The PDK used here is ASAP7 with modified .lib files: the timing, capacitance and power values were changed, while the .lef, .gds and wire RC files are unchanged. All results below are for the modified .lib, and differ from what the original PDK gives.

$ cat src/rtl/synapse_accum.sv
// Weight-RAM read sequencer and per-neuron saturating accumulator.
// One start sweeps all NUM_NEURONS x NUM_INPUTS weights, emitting one sum per neuron.
module synapse_accum #(
  parameter int ADDR_WIDTH  = 20,
  parameter int DATA_WIDTH  = 32,
  parameter int NUM_INPUTS  = 784,
  parameter int NUM_NEURONS = 10,
  parameter int POT_WIDTH   = 32,
  parameter int BASE_ADDR   = 0,
  localparam int NW = (NUM_NEURONS > 1) ? $clog2(NUM_NEURONS) : 1
) (
  input  logic                  clk,
  input  logic                  rst_n,
  input  logic                  start,
  input  logic [NUM_INPUTS-1:0] input_spikes,
  output logic [ADDR_WIDTH-1:0] ram_addr,
  output logic                  ram_wen,
  input  logic [DATA_WIDTH-1:0] ram_dout,
  output logic                  busy,
  output logic                  sum_valid,
  output logic [NW-1:0]         sum_neuron,
  output logic [POT_WIDTH-1:0]  sum_data,
  output logic                  done
);

  localparam int IW = (NUM_INPUTS > 1) ? $clog2(NUM_INPUTS) : 1;
  localparam logic [IW-1:0]         IN_LAST = IW'(NUM_INPUTS - 1);
  localparam logic [NW-1:0]         N_LAST  = NW'(NUM_NEURONS - 1);
  localparam logic [ADDR_WIDTH-1:0] BASE    = ADDR_WIDTH'(BASE_ADDR);
  localparam bit                    SINGLE  = (NUM_INPUTS * NUM_NEURONS == 1);

  // Handshake: start is a level sampled on a clock edge and accepted only in IDLE;
  // sum_valid and done are single-cycle pulses with no back-pressure.
  typedef enum logic [1:0] {IDLE, FETCH, DRAIN} state_t;

  state_t                state, state_nxt;
  logic [NUM_INPUTS-1:0] spk_q;
  logic [IW-1:0]         in_cnt, in_nxt;
  logic [NW-1:0]         n_cnt, n_nxt;
  logic                  issue_last, accept, drain_done;

  // Stage A describes the address currently on ram_addr; stage T lines up with ram_dout.
  logic                  a_v;
  logic                  t_v, t_spk, t_last;
  logic [NW-1:0]         t_n;

  logic [POT_WIDTH-1:0]  acc, acc_add, acc_new;
  logic [POT_WIDTH:0]    sum_w;

  assign ram_wen = 1'b0;

  always_comb begin
    state_nxt  = state;
    accept     = 1'b0;
    drain_done = 1'b0;
    in_nxt     = (in_cnt == IN_LAST) ? '0 : in_cnt + IW'(1);
    n_nxt      = (in_cnt == IN_LAST) ? n_cnt + NW'(1) : n_cnt;
    issue_last = (in_nxt == IN_LAST) && (n_nxt == N_LAST);
    case (state)
      IDLE: begin
        if (start) begin
          accept    = 1'b1;
          state_nxt = SINGLE ? DRAIN : FETCH;
        end
      end
      FETCH: begin
        if (issue_last) state_nxt = DRAIN;
      end
      DRAIN: begin
        if (!a_v && !t_v) begin
          drain_done = 1'b1;
          state_nxt  = IDLE;
        end
      end
      default: state_nxt = IDLE;
    endcase
  end

  always_ff @(posedge clk or negedge rst_n) begin
    if (!rst_n) state <= IDLE;
    else        state <= state_nxt;
  end

  // One extra sign bit is enough to detect overflow of a single add.
  always_comb begin
    sum_w = {acc[POT_WIDTH-1], acc}
          + {{(POT_WIDTH + 1 - DATA_WIDTH){ram_dout[DATA_WIDTH-1]}}, ram_dout};
    if (sum_w[POT_WIDTH] != sum_w[POT_WIDTH-1])
      acc_add = sum_w[POT_WIDTH] ? {1'b1, {(POT_WIDTH-1){1'b0}}}
                                 : {1'b0, {(POT_WIDTH-1){1'b1}}};
    else
      acc_add = sum_w[POT_WIDTH-1:0];
    acc_new = t_spk ? acc_add : acc;
  end

  always_ff @(posedge clk or negedge rst_n) begin
    if (!rst_n) begin
      spk_q      <= '0;
      ram_addr   <= '0;
      in_cnt     <= '0;
      n_cnt      <= '0;
      a_v        <= 1'b0;
      t_v        <= 1'b0;
      t_spk      <= 1'b0;
      t_last     <= 1'b0;
      t_n        <= '0;
      acc        <= '0;
      busy       <= 1'b0;
      sum_valid  <= 1'b0;
      sum_neuron <= '0;
      sum_data   <= '0;
      done       <= 1'b0;
    end else begin
      sum_valid <= 1'b0;
      done      <= 1'b0;
      t_v       <= a_v;
      t_spk     <= spk_q[in_cnt];
      t_last    <= (in_cnt == IN_LAST);
      t_n       <= n_cnt;

      if (accept) begin
        spk_q    <= input_spikes;
        ram_addr <= BASE;
        in_cnt   <= '0;
        n_cnt    <= '0;
        a_v      <= 1'b1;
        busy     <= 1'b1;
      end else if (state == FETCH) begin
        ram_addr <= ram_addr + ADDR_WIDTH'(1);
        in_cnt   <= in_nxt;
        n_cnt    <= n_nxt;
      end else if (state == DRAIN) begin
        a_v <= 1'b0;
        if (drain_done) begin
          busy <= 1'b0;
          done <= 1'b1;
        end
      end

      // The boundary word closes the neuron and the next neuron starts from zero.
      if (t_v) begin
        if (t_last) begin
          sum_data   <= acc_new;
          sum_neuron <= t_n;
          sum_valid  <= 1'b1;
          acc        <= '0;
        end else begin
          acc <= acc_new;
        end
      end
    end
  end

endmodule
$ cat config.mk
export PLATFORM = asap7
export DESIGN_NAME = synapse_accum
export DESIGN_NICKNAME = d
export VERILOG_FILES = /design/src/rtl/synapse_accum.sv
export SDC_FILE = /design/constraint.sdc
export NUM_CORES = 2
export LEC_CHECK = 0
export ABC_AREA = 1
export BC_NLDM_LIB_FILES = /design/modified/asap7sc7p5t_AO_RVT_FF_nldm_211120.lib /design/modified/asap7sc7p5t_INVBUF_RVT_FF_nldm_220122.lib /design/modified/asap7sc7p5t_OA_RVT_FF_nldm_211120.lib /design/modified/asap7sc7p5t_SIMPLE_RVT_FF_nldm_211120.lib /design/modified/asap7sc7p5t_SEQ_RVT_FF_nldm_220123.lib
export CORE_MARGIN = 0.75
export CORE_UTILIZATION = 45
export CORNER = BC
export CTS_CLUSTER_DIAMETER = 5
export DETAILED_ROUTE_END_ITERATION = 10
export DONT_BUFFER_PORTS = 1
export MAX_ROUTING_LAYER = M5
export SLEW_MARGIN = 5
export SYNTH_ARGS = -nofsm -noshare
export SYNTH_HDL_FRONTEND = slang
export SYNTH_SLANG_ARGS = --single-unit
$ cat constraint.sdc
# times in ps, capacitances in fF
create_clock -name clk -period 685 [get_ports clk]
set_input_delay 137 -clock clk [delete_from_list [all_inputs] [get_ports clk]]
set_output_delay 137 -clock clk [all_outputs]
set_load 0.5 [all_outputs]
$ cat asap7_excerpts/config.mk
# From asap7/config.mk (excerpt)
# A value set with ?= is a default, which the design's own settings replace.
export DONT_USE_CELLS          = *x1p*_ASAP7* *xp*_ASAP7*
export DONT_USE_CELLS          += SDF* ICG*
export MIN_ROUTING_LAYER       ?= M2
export MIN_CLK_ROUTING_LAYER   ?= M4
export MAX_ROUTING_LAYER       ?= M7
$ cat asap7_excerpts/tech.lef
# From asap7/lef/asap7_tech_1x_201209.lef (excerpt)
LAYER M2
  TYPE ROUTING ;
  DIRECTION HORIZONTAL ;
  WIDTH 0.018 ;
  PITCH 0.045 0.036 ;
END M2
LAYER M3
  TYPE ROUTING ;
  DIRECTION VERTICAL ;
  PITCH 0.036 ;
  WIDTH 0.018 ;
END M3
LAYER M4
  TYPE ROUTING ;
  DIRECTION HORIZONTAL ;
  PITCH 0.048 ;
  WIDTH 0.024 ;
END M4
LAYER M5
  TYPE ROUTING ;
  DIRECTION VERTICAL ;
  PITCH 0.048 ;
  WIDTH 0.024 ;
END M5
LAYER M6
  TYPE ROUTING ;
  DIRECTION HORIZONTAL ;
  PITCH 0.064 ;
  WIDTH 0.032 ;
END M6
LAYER M7
  TYPE ROUTING ;
  DIRECTION VERTICAL ;
  PITCH 0.064 ;
  WIDTH 0.032 ;
  TYPE ROUTING ;
  DIRECTION VERTICAL ;
END M7
# From asap7/lef/asap7sc7p5t_28_R_1x_220121a.lef (excerpt)
SITE asap7sc7p5t
  CLASS CORE ;
  SIZE 0.054 BY 0.270 ;
END asap7sc7p5t
$ cat asap7_excerpts/setRC.tcl
# From asap7/setRC.tcl (excerpt)
# kohm/um and fF/um, for estimates until the routed wires are extracted.
set_layer_rc -layer M2 -resistance 4.62311E-02 -capacitance 1.84542E-01
set_layer_rc -layer M3 -resistance 3.63251E-02 -capacitance 1.53955E-01
set_layer_rc -layer M4 -resistance 2.03083E-02 -capacitance 1.89434E-01
set_layer_rc -layer M5 -resistance 1.93005E-02 -capacitance 1.71593E-01
set_layer_rc -layer M6 -resistance 1.18619E-02 -capacitance 1.76146E-01
set_layer_rc -layer M7 -resistance 1.25311E-02 -capacitance 1.47030E-01
set_wire_rc -signal -resistance 3.23151E-02 -capacitance 1.73323E-01
set_wire_rc -clock -resistance 5.13971E-02 -capacitance 1.44549E-01
$ cat asap7_excerpts/modified/cells.lib
/* Modified .lib (not the original ASAP7 values) */
/* Excerpt of the modified library that the flow read. Cells: for some kinds of gate, the type with
   the most total area after synthesis. It also covers part of the worst setup path after synthesis.
   Delay tables are given for some arcs of that path, cut to the rows and columns near its slews and
   loads. Of an arc's conditions, only those that set its delay on the path are kept. Further tables
   are examples, with their first few index points only. All files have the units and conditions of
   the first. Other cells, attributes and tables are omitted. */
/* /design/modified/asap7sc7p5t_AO_RVT_FF_nldm_211120.lib (modified) */
library (asap7sc7p5t_AO_RVT_FF_nldm_211120) {
  delay_model : table_lookup;
  capacitive_load_unit (1,ff);
  leakage_power_unit : "1pW";
  time_unit : "1ps";
  voltage_unit : "1V";
  nom_voltage : 0.77;
  lu_table_template (delay_template_7x7_x1) {
    variable_1 : input_net_transition;
    variable_2 : total_output_net_capacitance;
  }
  cell (AO21x1_ASAP7_75t_R) {
    area : 0.08748;
    leakage_power () {
      value : 62.3315;
    }
    pin (Y) {
      direction : output;
      function : "(A1 * A2) + (B)";
      timing () {
        related_pin : "B";
        timing_sense : positive_unate;
        timing_type : combinational;
        when : "(!A1 * A2)";
        cell_fall (delay_template_7x7_x1) {
          index_1 ("20, 40");
          index_2 ("0.72, 1.44");
          values ( \
            "23.6461, 26.5144", \
            "27.8389, 30.8168" \
          );
        }
      }
    }
    pin (A1) {
      direction : input;
      capacitance : 0.682009;
    }
    pin (A2) {
      direction : input;
      capacitance : 0.69759;
    }
    pin (B) {
      direction : input;
      capacitance : 0.697909;
    }
  }
}
/* /design/modified/asap7sc7p5t_INVBUF_RVT_FF_nldm_220122.lib (modified) */
library (asap7sc7p5t_INVBUF_RVT_FF_nldm_211120) {
  lu_table_template (delay_template_7x7_x1) {
    variable_1 : input_net_transition;
    variable_2 : total_output_net_capacitance;
  }
  cell (BUFx2_ASAP7_75t_R) {
    area : 0.0729;
    leakage_power () {
      value : 104.374;
    }
    pin (Y) {
      direction : output;
      function : "A";
      timing () {
        related_pin : "A";
        timing_sense : positive_unate;
        timing_type : combinational;
        cell_rise (delay_template_7x7_x1) {
          index_1 ("5, 10");
          index_2 ("1.44, 2.88");
          values ( \
            "15.0146, 17.7206", \
            "16.8187, 19.5178" \
          );
        }
      }
    }
    pin (A) {
      direction : input;
      capacitance : 0.536649;
    }
  }
  cell (INVx1_ASAP7_75t_R) {
    area : 0.04374;
    leakage_power () {
      value : 30.3331;
    }
    pin (Y) {
      direction : output;
      function : "!A";
      timing () {
        related_pin : "A";
        timing_sense : negative_unate;
        timing_type : combinational;
        cell_rise (delay_template_7x7_x1) {
          index_1 ("5, 10, 20");
          index_2 ("0.72, 1.44, 2.88");
          values ( \
            "7.20728, 9.94776, 15.314", \
            "9.2583, 12.2814, 17.6235", \
            "12.1609, 16.1764, 22.504" \
          );
        }
      }
    }
    pin (A) {
      direction : input;
      capacitance : 0.622182;
    }
  }
}
/* /design/modified/asap7sc7p5t_OA_RVT_FF_nldm_211120.lib (modified) */
library (asap7sc7p5t_OA_RVT_FF_nldm_211120) {
  lu_table_template (delay_template_7x7_x1) {
    variable_1 : input_net_transition;
    variable_2 : total_output_net_capacitance;
  }
  power_lut_template (power_template_7x7_x1) {
    variable_1 : input_transition_time;
    variable_2 : total_output_net_capacitance;
  }
  cell (OA21x2_ASAP7_75t_R) {
    area : 0.10206;
    leakage_power () {
      value : 100.634;
    }
    pin (Y) {
      direction : output;
      function : "(A1 * B) + (A2 * B)";
      internal_power () {
        related_pin : "B";
        when : "(!A1 * A2)";
        rise_power (power_template_7x7_x1) {
          index_1 ("5, 10");
          index_2 ("1.44, 2.88, 5.76");
          values ( \
            "0.229944, 0.240585, 0.252443", \
            "0.223696, 0.233631, 0.246119" \
          );
        }
      }
    }
    pin (A1) {
      direction : input;
      capacitance : 0.500869;
    }
    pin (A2) {
      direction : input;
      capacitance : 0.525277;
    }
    pin (B) {
      direction : input;
      capacitance : 0.51542;
    }
  }
  cell (OAI21x1_ASAP7_75t_R) {
    area : 0.11664;
    pin (Y) {
      direction : output;
      function : "(!A1 * !A2) + (!B)";
      timing () {
        related_pin : "B";
        timing_sense : negative_unate;
        timing_type : combinational;
        when : "(!A1 * A2)";
        cell_fall (delay_template_7x7_x1) {
          index_1 ("10, 20, 40");
          index_2 ("1.44, 2.88");
          values ( \
            "7.11911, 9.34625", \
            "8.92156, 11.5774", \
            "11.2528, 14.7114" \
          );
        }
      }
    }
    pin (A1) {
      direction : input;
      capacitance : 1.00376;
    }
    pin (A2) {
      direction : input;
      capacitance : 0.873925;
    }
    pin (B) {
      direction : input;
      capacitance : 1.1169;
    }
  }
}
/* /design/modified/asap7sc7p5t_SIMPLE_RVT_FF_nldm_211120.lib (modified) */
library (asap7sc7p5t_SIMPLE_RVT_FF_nldm_250407) {
  lu_table_template (delay_template_7x7) {
    variable_1 : input_net_transition;
    variable_2 : total_output_net_capacitance;
  }
  power_lut_template (power_template_7x7) {
    variable_1 : input_transition_time;
    variable_2 : total_output_net_capacitance;
  }
  cell (AND2x2_ASAP7_75t_R) {
    area : 0.08748;
    cell_leakage_power : 68.5421;
    leakage_power () {
      value : 68.5421;
    }
    pin (Y) {
      direction : output;
      function : "(A * B)";
    }
    pin (A) {
      direction : input;
      capacitance : 0.656011;
    }
    pin (B) {
      direction : input;
      capacitance : 0.669333;
    }
  }
  cell (AND3x1_ASAP7_75t_R) {
    area : 0.08748;
    pin (Y) {
      direction : output;
      function : "(A * B * C)";
      timing () {
        related_pin : "A";
        timing_sense : positive_unate;
        timing_type : combinational;
        cell_rise (delay_template_7x7) {
          index_1 ("5, 10");
          index_2 ("0.72, 1.44, 2.88");
          values ( \
            "14.431, 16.7764, 20.7813", \
            "15.5814, 17.9138, 21.9125" \
          );
        }
      }
    }
    pin (A) {
      direction : input;
      capacitance : 0.757854;
    }
    pin (B) {
      direction : input;
      capacitance : 0.710439;
    }
    pin (C) {
      direction : input;
      capacitance : 0.748684;
    }
  }
  cell (FAx1_ASAP7_75t_R) {
    area : 0.20412;
    pin (CON) {
      direction : output;
      function : "(!A * !B) + (!A * !CI) + (!B * !CI)";
      timing () {
        related_pin : "CI";
        timing_sense : negative_unate;
        timing_type : combinational;
        when : "(A * !B)";
        cell_fall (delay_template_7x7) {
          index_1 ("5, 10, 20, 40");
          index_2 ("2.88, 5.76");
          values ( \
            "26.5718, 42.2082", \
            "28.5684, 44.2375", \
            "32.5846, 48.3061", \
            "40.523, 56.4987" \
          );
        }
      }
    }
    pin (SN) {
      direction : output;
      function : "(A * B * !CI) + (A * !B * CI) + (!A * B * CI) + (!A * !B * !CI)";
    }
    pin (A) {
      direction : input;
      capacitance : 1.69592;
    }
    pin (B) {
      direction : input;
      capacitance : 1.86084;
    }
    pin (CI) {
      direction : input;
      capacitance : 1.37057;
    }
  }
  cell (MAJx2_ASAP7_75t_R) {
    area : 0.13122;
    cell_leakage_power : 198.575;
    leakage_power () {
      value : 198.575;
    }
    pin (Y) {
      direction : output;
      function : "(A * B) + (A * C) + (B * C)";
    }
    pin (A) {
      direction : input;
      capacitance : 0.547874;
    }
    pin (B) {
      direction : input;
      capacitance : 1.03808;
    }
    pin (C) {
      direction : input;
      capacitance : 0.89396;
    }
  }
  cell (NAND2x1_ASAP7_75t_R) {
    area : 0.08748;
    cell_leakage_power : 75.2135;
    leakage_power () {
      value : 75.2135;
    }
    pin (Y) {
      direction : output;
      function : "(!A) + (!B)";
      timing () {
        related_pin : "B";
        timing_sense : negative_unate;
        timing_type : combinational;
        cell_rise (delay_template_7x7) {
          index_1 ("10, 20, 40, 80");
          index_2 ("0.72, 1.44, 2.88, 5.76, 11.52");
          values ( \
            "7.56975, 9.6189, 13.4735, 20.9806, 35.7497", \
            "9.74481, 12.4548, 16.7469, 24.2678, 39.0905", \
            "12.9298, 16.4803, 22.1149, 30.9299, 45.8353", \
            "17.7021, 22.3771, 29.7637, 41.4322, 59.2367" \
          );
        }
      }
      internal_power () {
        related_pin : "B";
        rise_power (power_template_7x7) {
          index_1 ("5, 10");
          index_2 ("0.72, 1.44");
          values ( \
            "0.295251, 0.322805", \
            "0.269286, 0.293192" \
          );
        }
      }
    }
    pin (A) {
      direction : input;
      capacitance : 1.10056;
    }
    pin (B) {
      direction : input;
      capacitance : 1.10216;
    }
  }
  cell (NOR2x1_ASAP7_75t_R) {
    area : 0.08748;
    cell_leakage_power : 57.3411;
    leakage_power () {
      value : 57.3411;
    }
    pin (Y) {
      direction : output;
      function : "(!A * !B)";
      timing () {
        related_pin : "B";
        timing_sense : negative_unate;
        timing_type : combinational;
        cell_fall (delay_template_7x7) {
          index_1 ("20, 40");
          index_2 ("0.72, 1.44, 2.88");
          values ( \
            "10.2199, 13.2547, 18.1079", \
            "12.8948, 16.8396, 23.2086" \
          );
        }
      }
    }
    pin (A) {
      direction : input;
      capacitance : 1.29643;
    }
    pin (B) {
      direction : input;
      capacitance : 1.31399;
    }
  }
  cell (OR2x2_ASAP7_75t_R) {
    area : 0.08748;
    cell_leakage_power : 82.2352;
    leakage_power () {
      value : 82.2352;
    }
    pin (Y) {
      direction : output;
      function : "(A) + (B)";
      timing () {
        related_pin : "A";
        timing_sense : positive_unate;
        timing_type : combinational;
        cell_rise (delay_template_7x7) {
          index_1 ("5, 10");
          index_2 ("1.44, 2.88");
          values ( \
            "10.9984, 12.812", \
            "12.2002, 14.0091" \
          );
        }
      }
    }
    pin (A) {
      direction : input;
      capacitance : 0.545413;
    }
    pin (B) {
      direction : input;
      capacitance : 0.54344;
    }
  }
  cell (TIEHIx1_ASAP7_75t_R) {
    area : 0.04374;
    cell_leakage_power : 1.13295;
    leakage_power () {
      value : 1.13295;
    }
    pin (H) {
      direction : output;
      function : "1";
    }
  }
  cell (XNOR2x2_ASAP7_75t_R) {
    area : 0.16038;
    cell_leakage_power : 109.599;
    leakage_power () {
      value : 109.599;
    }
    pin (Y) {
      direction : output;
      function : "(A * B) + (!A * !B)";
    }
    pin (A) {
      direction : input;
      capacitance : 0.909082;
    }
    pin (B) {
      direction : input;
      capacitance : 0.852046;
    }
  }
  cell (XOR2x2_ASAP7_75t_R) {
    area : 0.16038;
    pin (Y) {
      direction : output;
      function : "(A * !B) + (!A * B)";
      timing () {
        related_pin : "B";
        timing_sense : non_unate;
        timing_type : combinational;
        cell_rise (delay_template_7x7) {
          index_1 ("5, 10");
          index_2 ("1.44, 2.88");
          values ( \
            "28.5076, 31.6494", \
            "30.4705, 33.6214" \
          );
        }
      }
    }
    pin (A) {
      direction : input;
      capacitance : 0.836494;
    }
    pin (B) {
      direction : input;
      capacitance : 0.908662;
    }
  }
}
/* /design/modified/asap7sc7p5t_SEQ_RVT_FF_nldm_220123.lib (modified) */
library (asap7sc7p5t_SEQ_RVT_FF_nldm_220123) {
  lu_table_template (delay_template_7x7) {
    variable_1 : input_net_transition;
    variable_2 : total_output_net_capacitance;
  }
  power_lut_template (passive_power_template_7x1) {
    variable_1 : input_transition_time;
  }
  cell (DFFASRHQNx1_ASAP7_75t_R) {
    area : 0.37908;
    leakage_power () {
      value : 223.085;
    }
    pin (QN) {
      direction : output;
      function : "IQN";
      timing () {
        related_pin : "CLK";
        timing_sense : non_unate;
        timing_type : rising_edge;
        cell_rise (delay_template_7x7) {
          index_1 ("5, 10");
          index_2 ("0.72, 1.44, 2.88");
          values ( \
            "33.6189, 36.833, 42.1379", \
            "34.9977, 38.2209, 43.5284" \
          );
        }
      }
    }
    pin (CLK) {
      direction : input;
      capacitance : 0.52831;
      internal_power () {
        when : "(!D * !RESETN * !SETN * !QN)";
        rise_power (passive_power_template_7x1) {
          index_1 ("5, 10");
          values ( \
            "0.35457, 0.34944" \
          );
        }
      }
    }
    pin (D) {
      direction : input;
      capacitance : 0.6546;
    }
    pin (RESETN) {
      direction : input;
      capacitance : 0.843054;
    }
    pin (SETN) {
      direction : input;
      capacitance : 1.22268;
    }
    ff (IQN,IQNN) {
      clear : "!SETN";
      clocked_on : "CLK";
      next_state : "!D";
      preset : "!RESETN";
    }
  }
}
The following results are with the modified .lib, not the original.
======== Cells and area after synthesis, for the excerpt's cell types ========
cells by type
  cell                           count  area (µm²)
  DFFASRHQNx1                    899    340.793
  OA21x2                         639    65.216
  OAI21x1                        539    62.869
  NAND2x1                        656    57.387
  AND2x2                         555    48.551
  AO21x1                         476    41.640
  INVx1                          719    31.449
  BUFx2                          337    24.567
  AND3x1                         87     7.611
  NOR2x1                         81     7.086
  XNOR2x2                        24     3.849
  XOR2x2                         17     2.726
  OR2x2                          29     2.537
  MAJx2                          7      0.919
  FAx1                           2      0.408
  TIEHIx1                        1      0.044
  types not in the excerpt (22)  268    35.313
  all cells                      5336   732.966

======== Cell delays on the worst setup path before layout ========
No wires, ideal clock.
start of the path
  path kind ............................... in2reg
  input arrival ........................... 137.0 ps
arcs
  cell     pins     transitions  slew at the input (ps)  output load (fF)  arc delay (ps)
  XOR2x2   B->Y     fall->rise   0.0                     2.79              29.5
  INVx1    A->Y     rise->fall   15.6                    2.20              15.7
  NAND2x1  B->Y     fall->rise   20.1                    2.95              17.0
  NOR2x1   B->Y     rise->fall   23.5                    1.69              14.8
  INVx1    A->Y     fall->rise   18.7                    1.00              13.3
  OAI21x1  A1->Y    rise->fall   15.9                    0.62              5.2
  INVx1    A->Y     fall->rise   6.1                     1.12              9.2
  OAI21x1  B->Y     rise->fall   12.3                    2.62              9.4
  NAND2x1  B->Y     fall->rise   12.9                    0.76              8.3
  AND3x1   A->Y     rise->rise   9.7                     1.37              17.6
  FAx1     CI->CON  rise->fall   11.6                    2.91              29.4
  FAx1     CON->SN  fall->rise   51.6                    1.64              32.0
  NAND2x1  B->Y     rise->fall   54.7                    2.33              16.2
  NAND2x1  A->Y     fall->rise   22.1                    4.36              22.7
  INVx1    A->Y     rise->fall   31.9                    5.75              34.7
  NAND2x1  B->Y     fall->rise   47.0                    0.69              13.6
  AO21x1   B->Y     rise->rise   15.1                    0.48              15.9
  AO22x1   B1->Y    rise->rise   9.3                     2.27              27.1
  NOR2x1   B->Y     rise->fall   23.5                    0.70              10.6
  AO21x1   B->Y     fall->fall   21.5                    0.65              23.7
end of the path
  arrival ................................. 502.9 ps
  required time ........................... 679.5 ps
  setup slack ............................. 176.6 ps

The following results are with the modified .lib, not the original.
==> out/results.txt <==
Unrepaired setup endpoints after global routing: no
Status: finished clean
FMAX: 2030 MHz
Area growth syn-to-layout: 14.5%
DRC Markers: 0
Post-CTS setup buffers: 0
WL M3: 8880 µm
Clock Latency Late Sink: 111 ps
HP Class: input port to asynchronous set/reset pin
Final Total Pwr: 6.11 mW
Drt first pass iters: 4
Flop and latch count out of synthesis: 899
Synth unique cells: 38
Layout net count: 6937
First-pass GRT wire length: 29700 µm
Hold-fix buffers, CTS: 1
Clock slew at reported path FFs: 10 ps
Vias in the first global route: 45.4k
Remaining Overflow, GRT: 0
Total GRT Usage: 0.183
Clock Skew: 12.7 ps
Die W: 41.9 µm
Post-Route Utilization: 0.517
Finish-stage setup viols: 0
IO Pins: 879
Commonest non-fill, non-tap cells in the layout: DFFASRHQNx1 (899), TIEHIx1 (899), INVx1 (715)
Reg2reg setup slack: 192 ps
Via density per instance: 7.78
Period utilization: 0.719
Leakage: 515 nW
Maximum VDD drop: 0.00345 V
Initial core utilization: 0.452
Antenna-violating nets left: 0
Slew @ Worst Pin: 277 ps
CTS tree: done
Fin area: 839 µm²
Ant. Diodes: 0
Sequential fraction of the synthesis area: 0.465
Detailed Route Iter0 Violations: 1243
Setup_tns: 0 ps
Max FO, Critical Path: 54
Routed len/inst: 3.17 µm
Placed Area: 768 µm²
Synth warn: 1
Required time of the critical path: 786 ps
Placed Cells: 6328
Crit path time final: 493 ps
Maxcap violations: 0
H-tree levels: 4
CP startpoint kind: flop
Relative slew slack: 0.134
Total core area: 1620 µm²
Post-Synthesis Cells: 5336
Pwr Density: 7280 nW/µm²
Cell Area, Synth: 733 µm²
Via count: 51.4k
Final Hold Viols: 0
FP Rows: 149
Post-route insts no fill: 6608
Root buffer cell: BUFx8
Clock Sinks: 899
Crit Path Class: flop to flop
CTS-repair resized insts: 0
Largest net degree at the start of global routing: 170
Final Max Slew Viols: 0
Area of the die: 1750 µm²
CTS Buffer Depth: 3
Dpl hpwl: 14500 µm
M4 WL: 2840 µm
Average cell area after synthesis: 0.137 µm²
Share of cells above drive strength 1: 0.267
Total routed wirelength: 20900 µm
CP Capture Type: flop
CTS buffer count: 153
M2 Routed Length: 7530 µm
Critical path arrival: 594 ps
Gp weighted congestion: 0.663
Die Y-Extent: 41.9 µm
PortBufs: 0
## power breakdown
group / switching [mW] / internal, mW / total [mW] / leakage [nW]
clock: 1.16 / 3.33 / 4.49 / 77.0
combinational: 0.126 / 0.0478 / 0.174 / 319
sequential: 0 / 1.44 / 1.44 / 119
total: 1.29 / 4.82 / 6.11 / 515
## registers in the layout, summed over array words and instances, names as in the netlist
name and count:
spk_q 784, acc 32, sum_data 32, ram_addr 20
in_cnt 10, n_cnt 4, sum_neuron 4, t_n 4
state 2, a_v 1, busy 1, done 1
sum_valid 1, t_last 1, t_spk 1, t_v 1
## logic make-up (layout without fill, tap and decap cells)
family,after synthesis,count (layout),synth area share
DFF,899,899,0.465
and+or+nand+nor,1441,1441,0.173
adders and majority gates,9,9,0.00181
buffers and inverters,1083,1084,0.0804
xor gates and xnor gates,42,42,0.00921
AOI/OAI and AO/OA,1860,1860,0.271
other,2,900,0.000119
## layout make-up
| type | count | area [µm²] |
|---|---|---|
| fill | 8544 | 784 |
| sequential | 899 | 341 |
| multi-input combinational | 3352 | 333 |
| clock buffer | 208 | 60.2 |
| tie | 900 | 39.4 |
| inverter | 724 | 32.0 |
| timing repair buffer | 86 | 13.2 |
| tap | 373 | 10.9 |
| clock inverter | 66 | 9.16 |
## Yosys cell counts
| cell type | count | area, µm² |
|---|---|---|
| AO22x1 | 7 | 0.919 |
| AO21x1 | 476 | 41.6 |
| AOI22x1 | 1 | 0.146 |
| INVx1 | 719 | 31.4 |
| AOI21x1 | 9 | 1.05 |
| XNOR2x2 | 24 | 3.85 |
| BUFx6f | 7 | 1.02 |
| OR2x2 | 29 | 2.54 |
| AO32x1 | 17 | 1.98 |
| OR3x1 | 4 | 0.350 |
| AND3x1 | 87 | 7.61 |
| OAI21x1 | 539 | 62.9 |
| MAJx2 | 7 | 0.919 |
| BUFx3 | 11 | 0.962 |
| OA21x2 | 639 | 65.2 |
| BUFx12f | 1 | 0.262 |
| BUFx4f | 3 | 0.350 |
| OAI22x1 | 149 | 21.7 |
| INVx3 | 1 | 0.0729 |
| TIELOx1 | 1 | 0.0437 |
| NAND3x1 | 2 | 0.321 |
| NAND2x1 | 656 | 57.4 |
| DFFASRHQNx1 | 899 | 341 |
| OR5x1 | 7 | 0.816 |
| XOR2x1 | 1 | 0.175 |
| OR4x1 | 17 | 1.74 |
| AND2x2 | 555 | 48.6 |
| FAx1 | 2 | 0.408 |
| OA211x2 | 20 | 2.33 |
| AO221x1 | 1 | 0.146 |
| OA22x2 | 1 | 0.146 |
| AND4x1 | 3 | 0.306 |
| XOR2x2 | 17 | 2.73 |
| BUFx2 | 337 | 24.6 |
| TIEHIx1 | 1 | 0.0437 |
| INVx2 | 4 | 0.233 |
| NOR2x1 | 81 | 7.09 |
| OA31x2 | 1 | 0.219 |
## per-layer routing
| metal | track usage | part of all wire | vias up |
|---|---|---|---|
| M1 | - | - | 17900 |
| M2 | 0.322 | 0.36 | 29000 |
| M6 | - | 0 | 0 |
| M4 | 0.0682 | 0.14 | 850 |
| M3 | 0.244 | 0.42 | 3619 |
| M5 | 0.0708 | 0.081 | 0 |
| M7 | - | 0 | - |
## metrics by stage
stage | worst slack [ps] | hold WS, ps
floorplan | 177 | 31.4
global placement | 126 | 33.5
detailed placement | 128 | 33.6
CTS | 209 | 0.320
global route | 172 | 6.60
finish | 192 | 14.9
## worst paths after layout
kind	from	endpoint	cells past startpoint
worst max-delay path	in_cnt[1]	t_spk	13
worst min-delay path	rst_n	sum_data[11]	0
worst max register to register	in_cnt[1]	t_spk	13
worst min register to register	t_n[1]	sum_neuron[1]	2
max in group asynchronous	rst_n	spk_q[72]	5
min in group clk	input_spikes[714]	spk_q[714]	1
## worst max-delay path, cell delays in order, from the launching register on
cell and delay, ps:
DFFASRHQNx1 38, BUFx3 36, INVx3 63, NAND2x2 87, BUFx6f 43, OAI22x1 20, OAI21x1 11, AND3x1 21
NOR2x1 14, OAI21x1 10, NOR2x1 18, NOR2x1 18, OAI21x1 6, OA21x2 13
No activity file was read; power rests on OpenSTA's default activity.
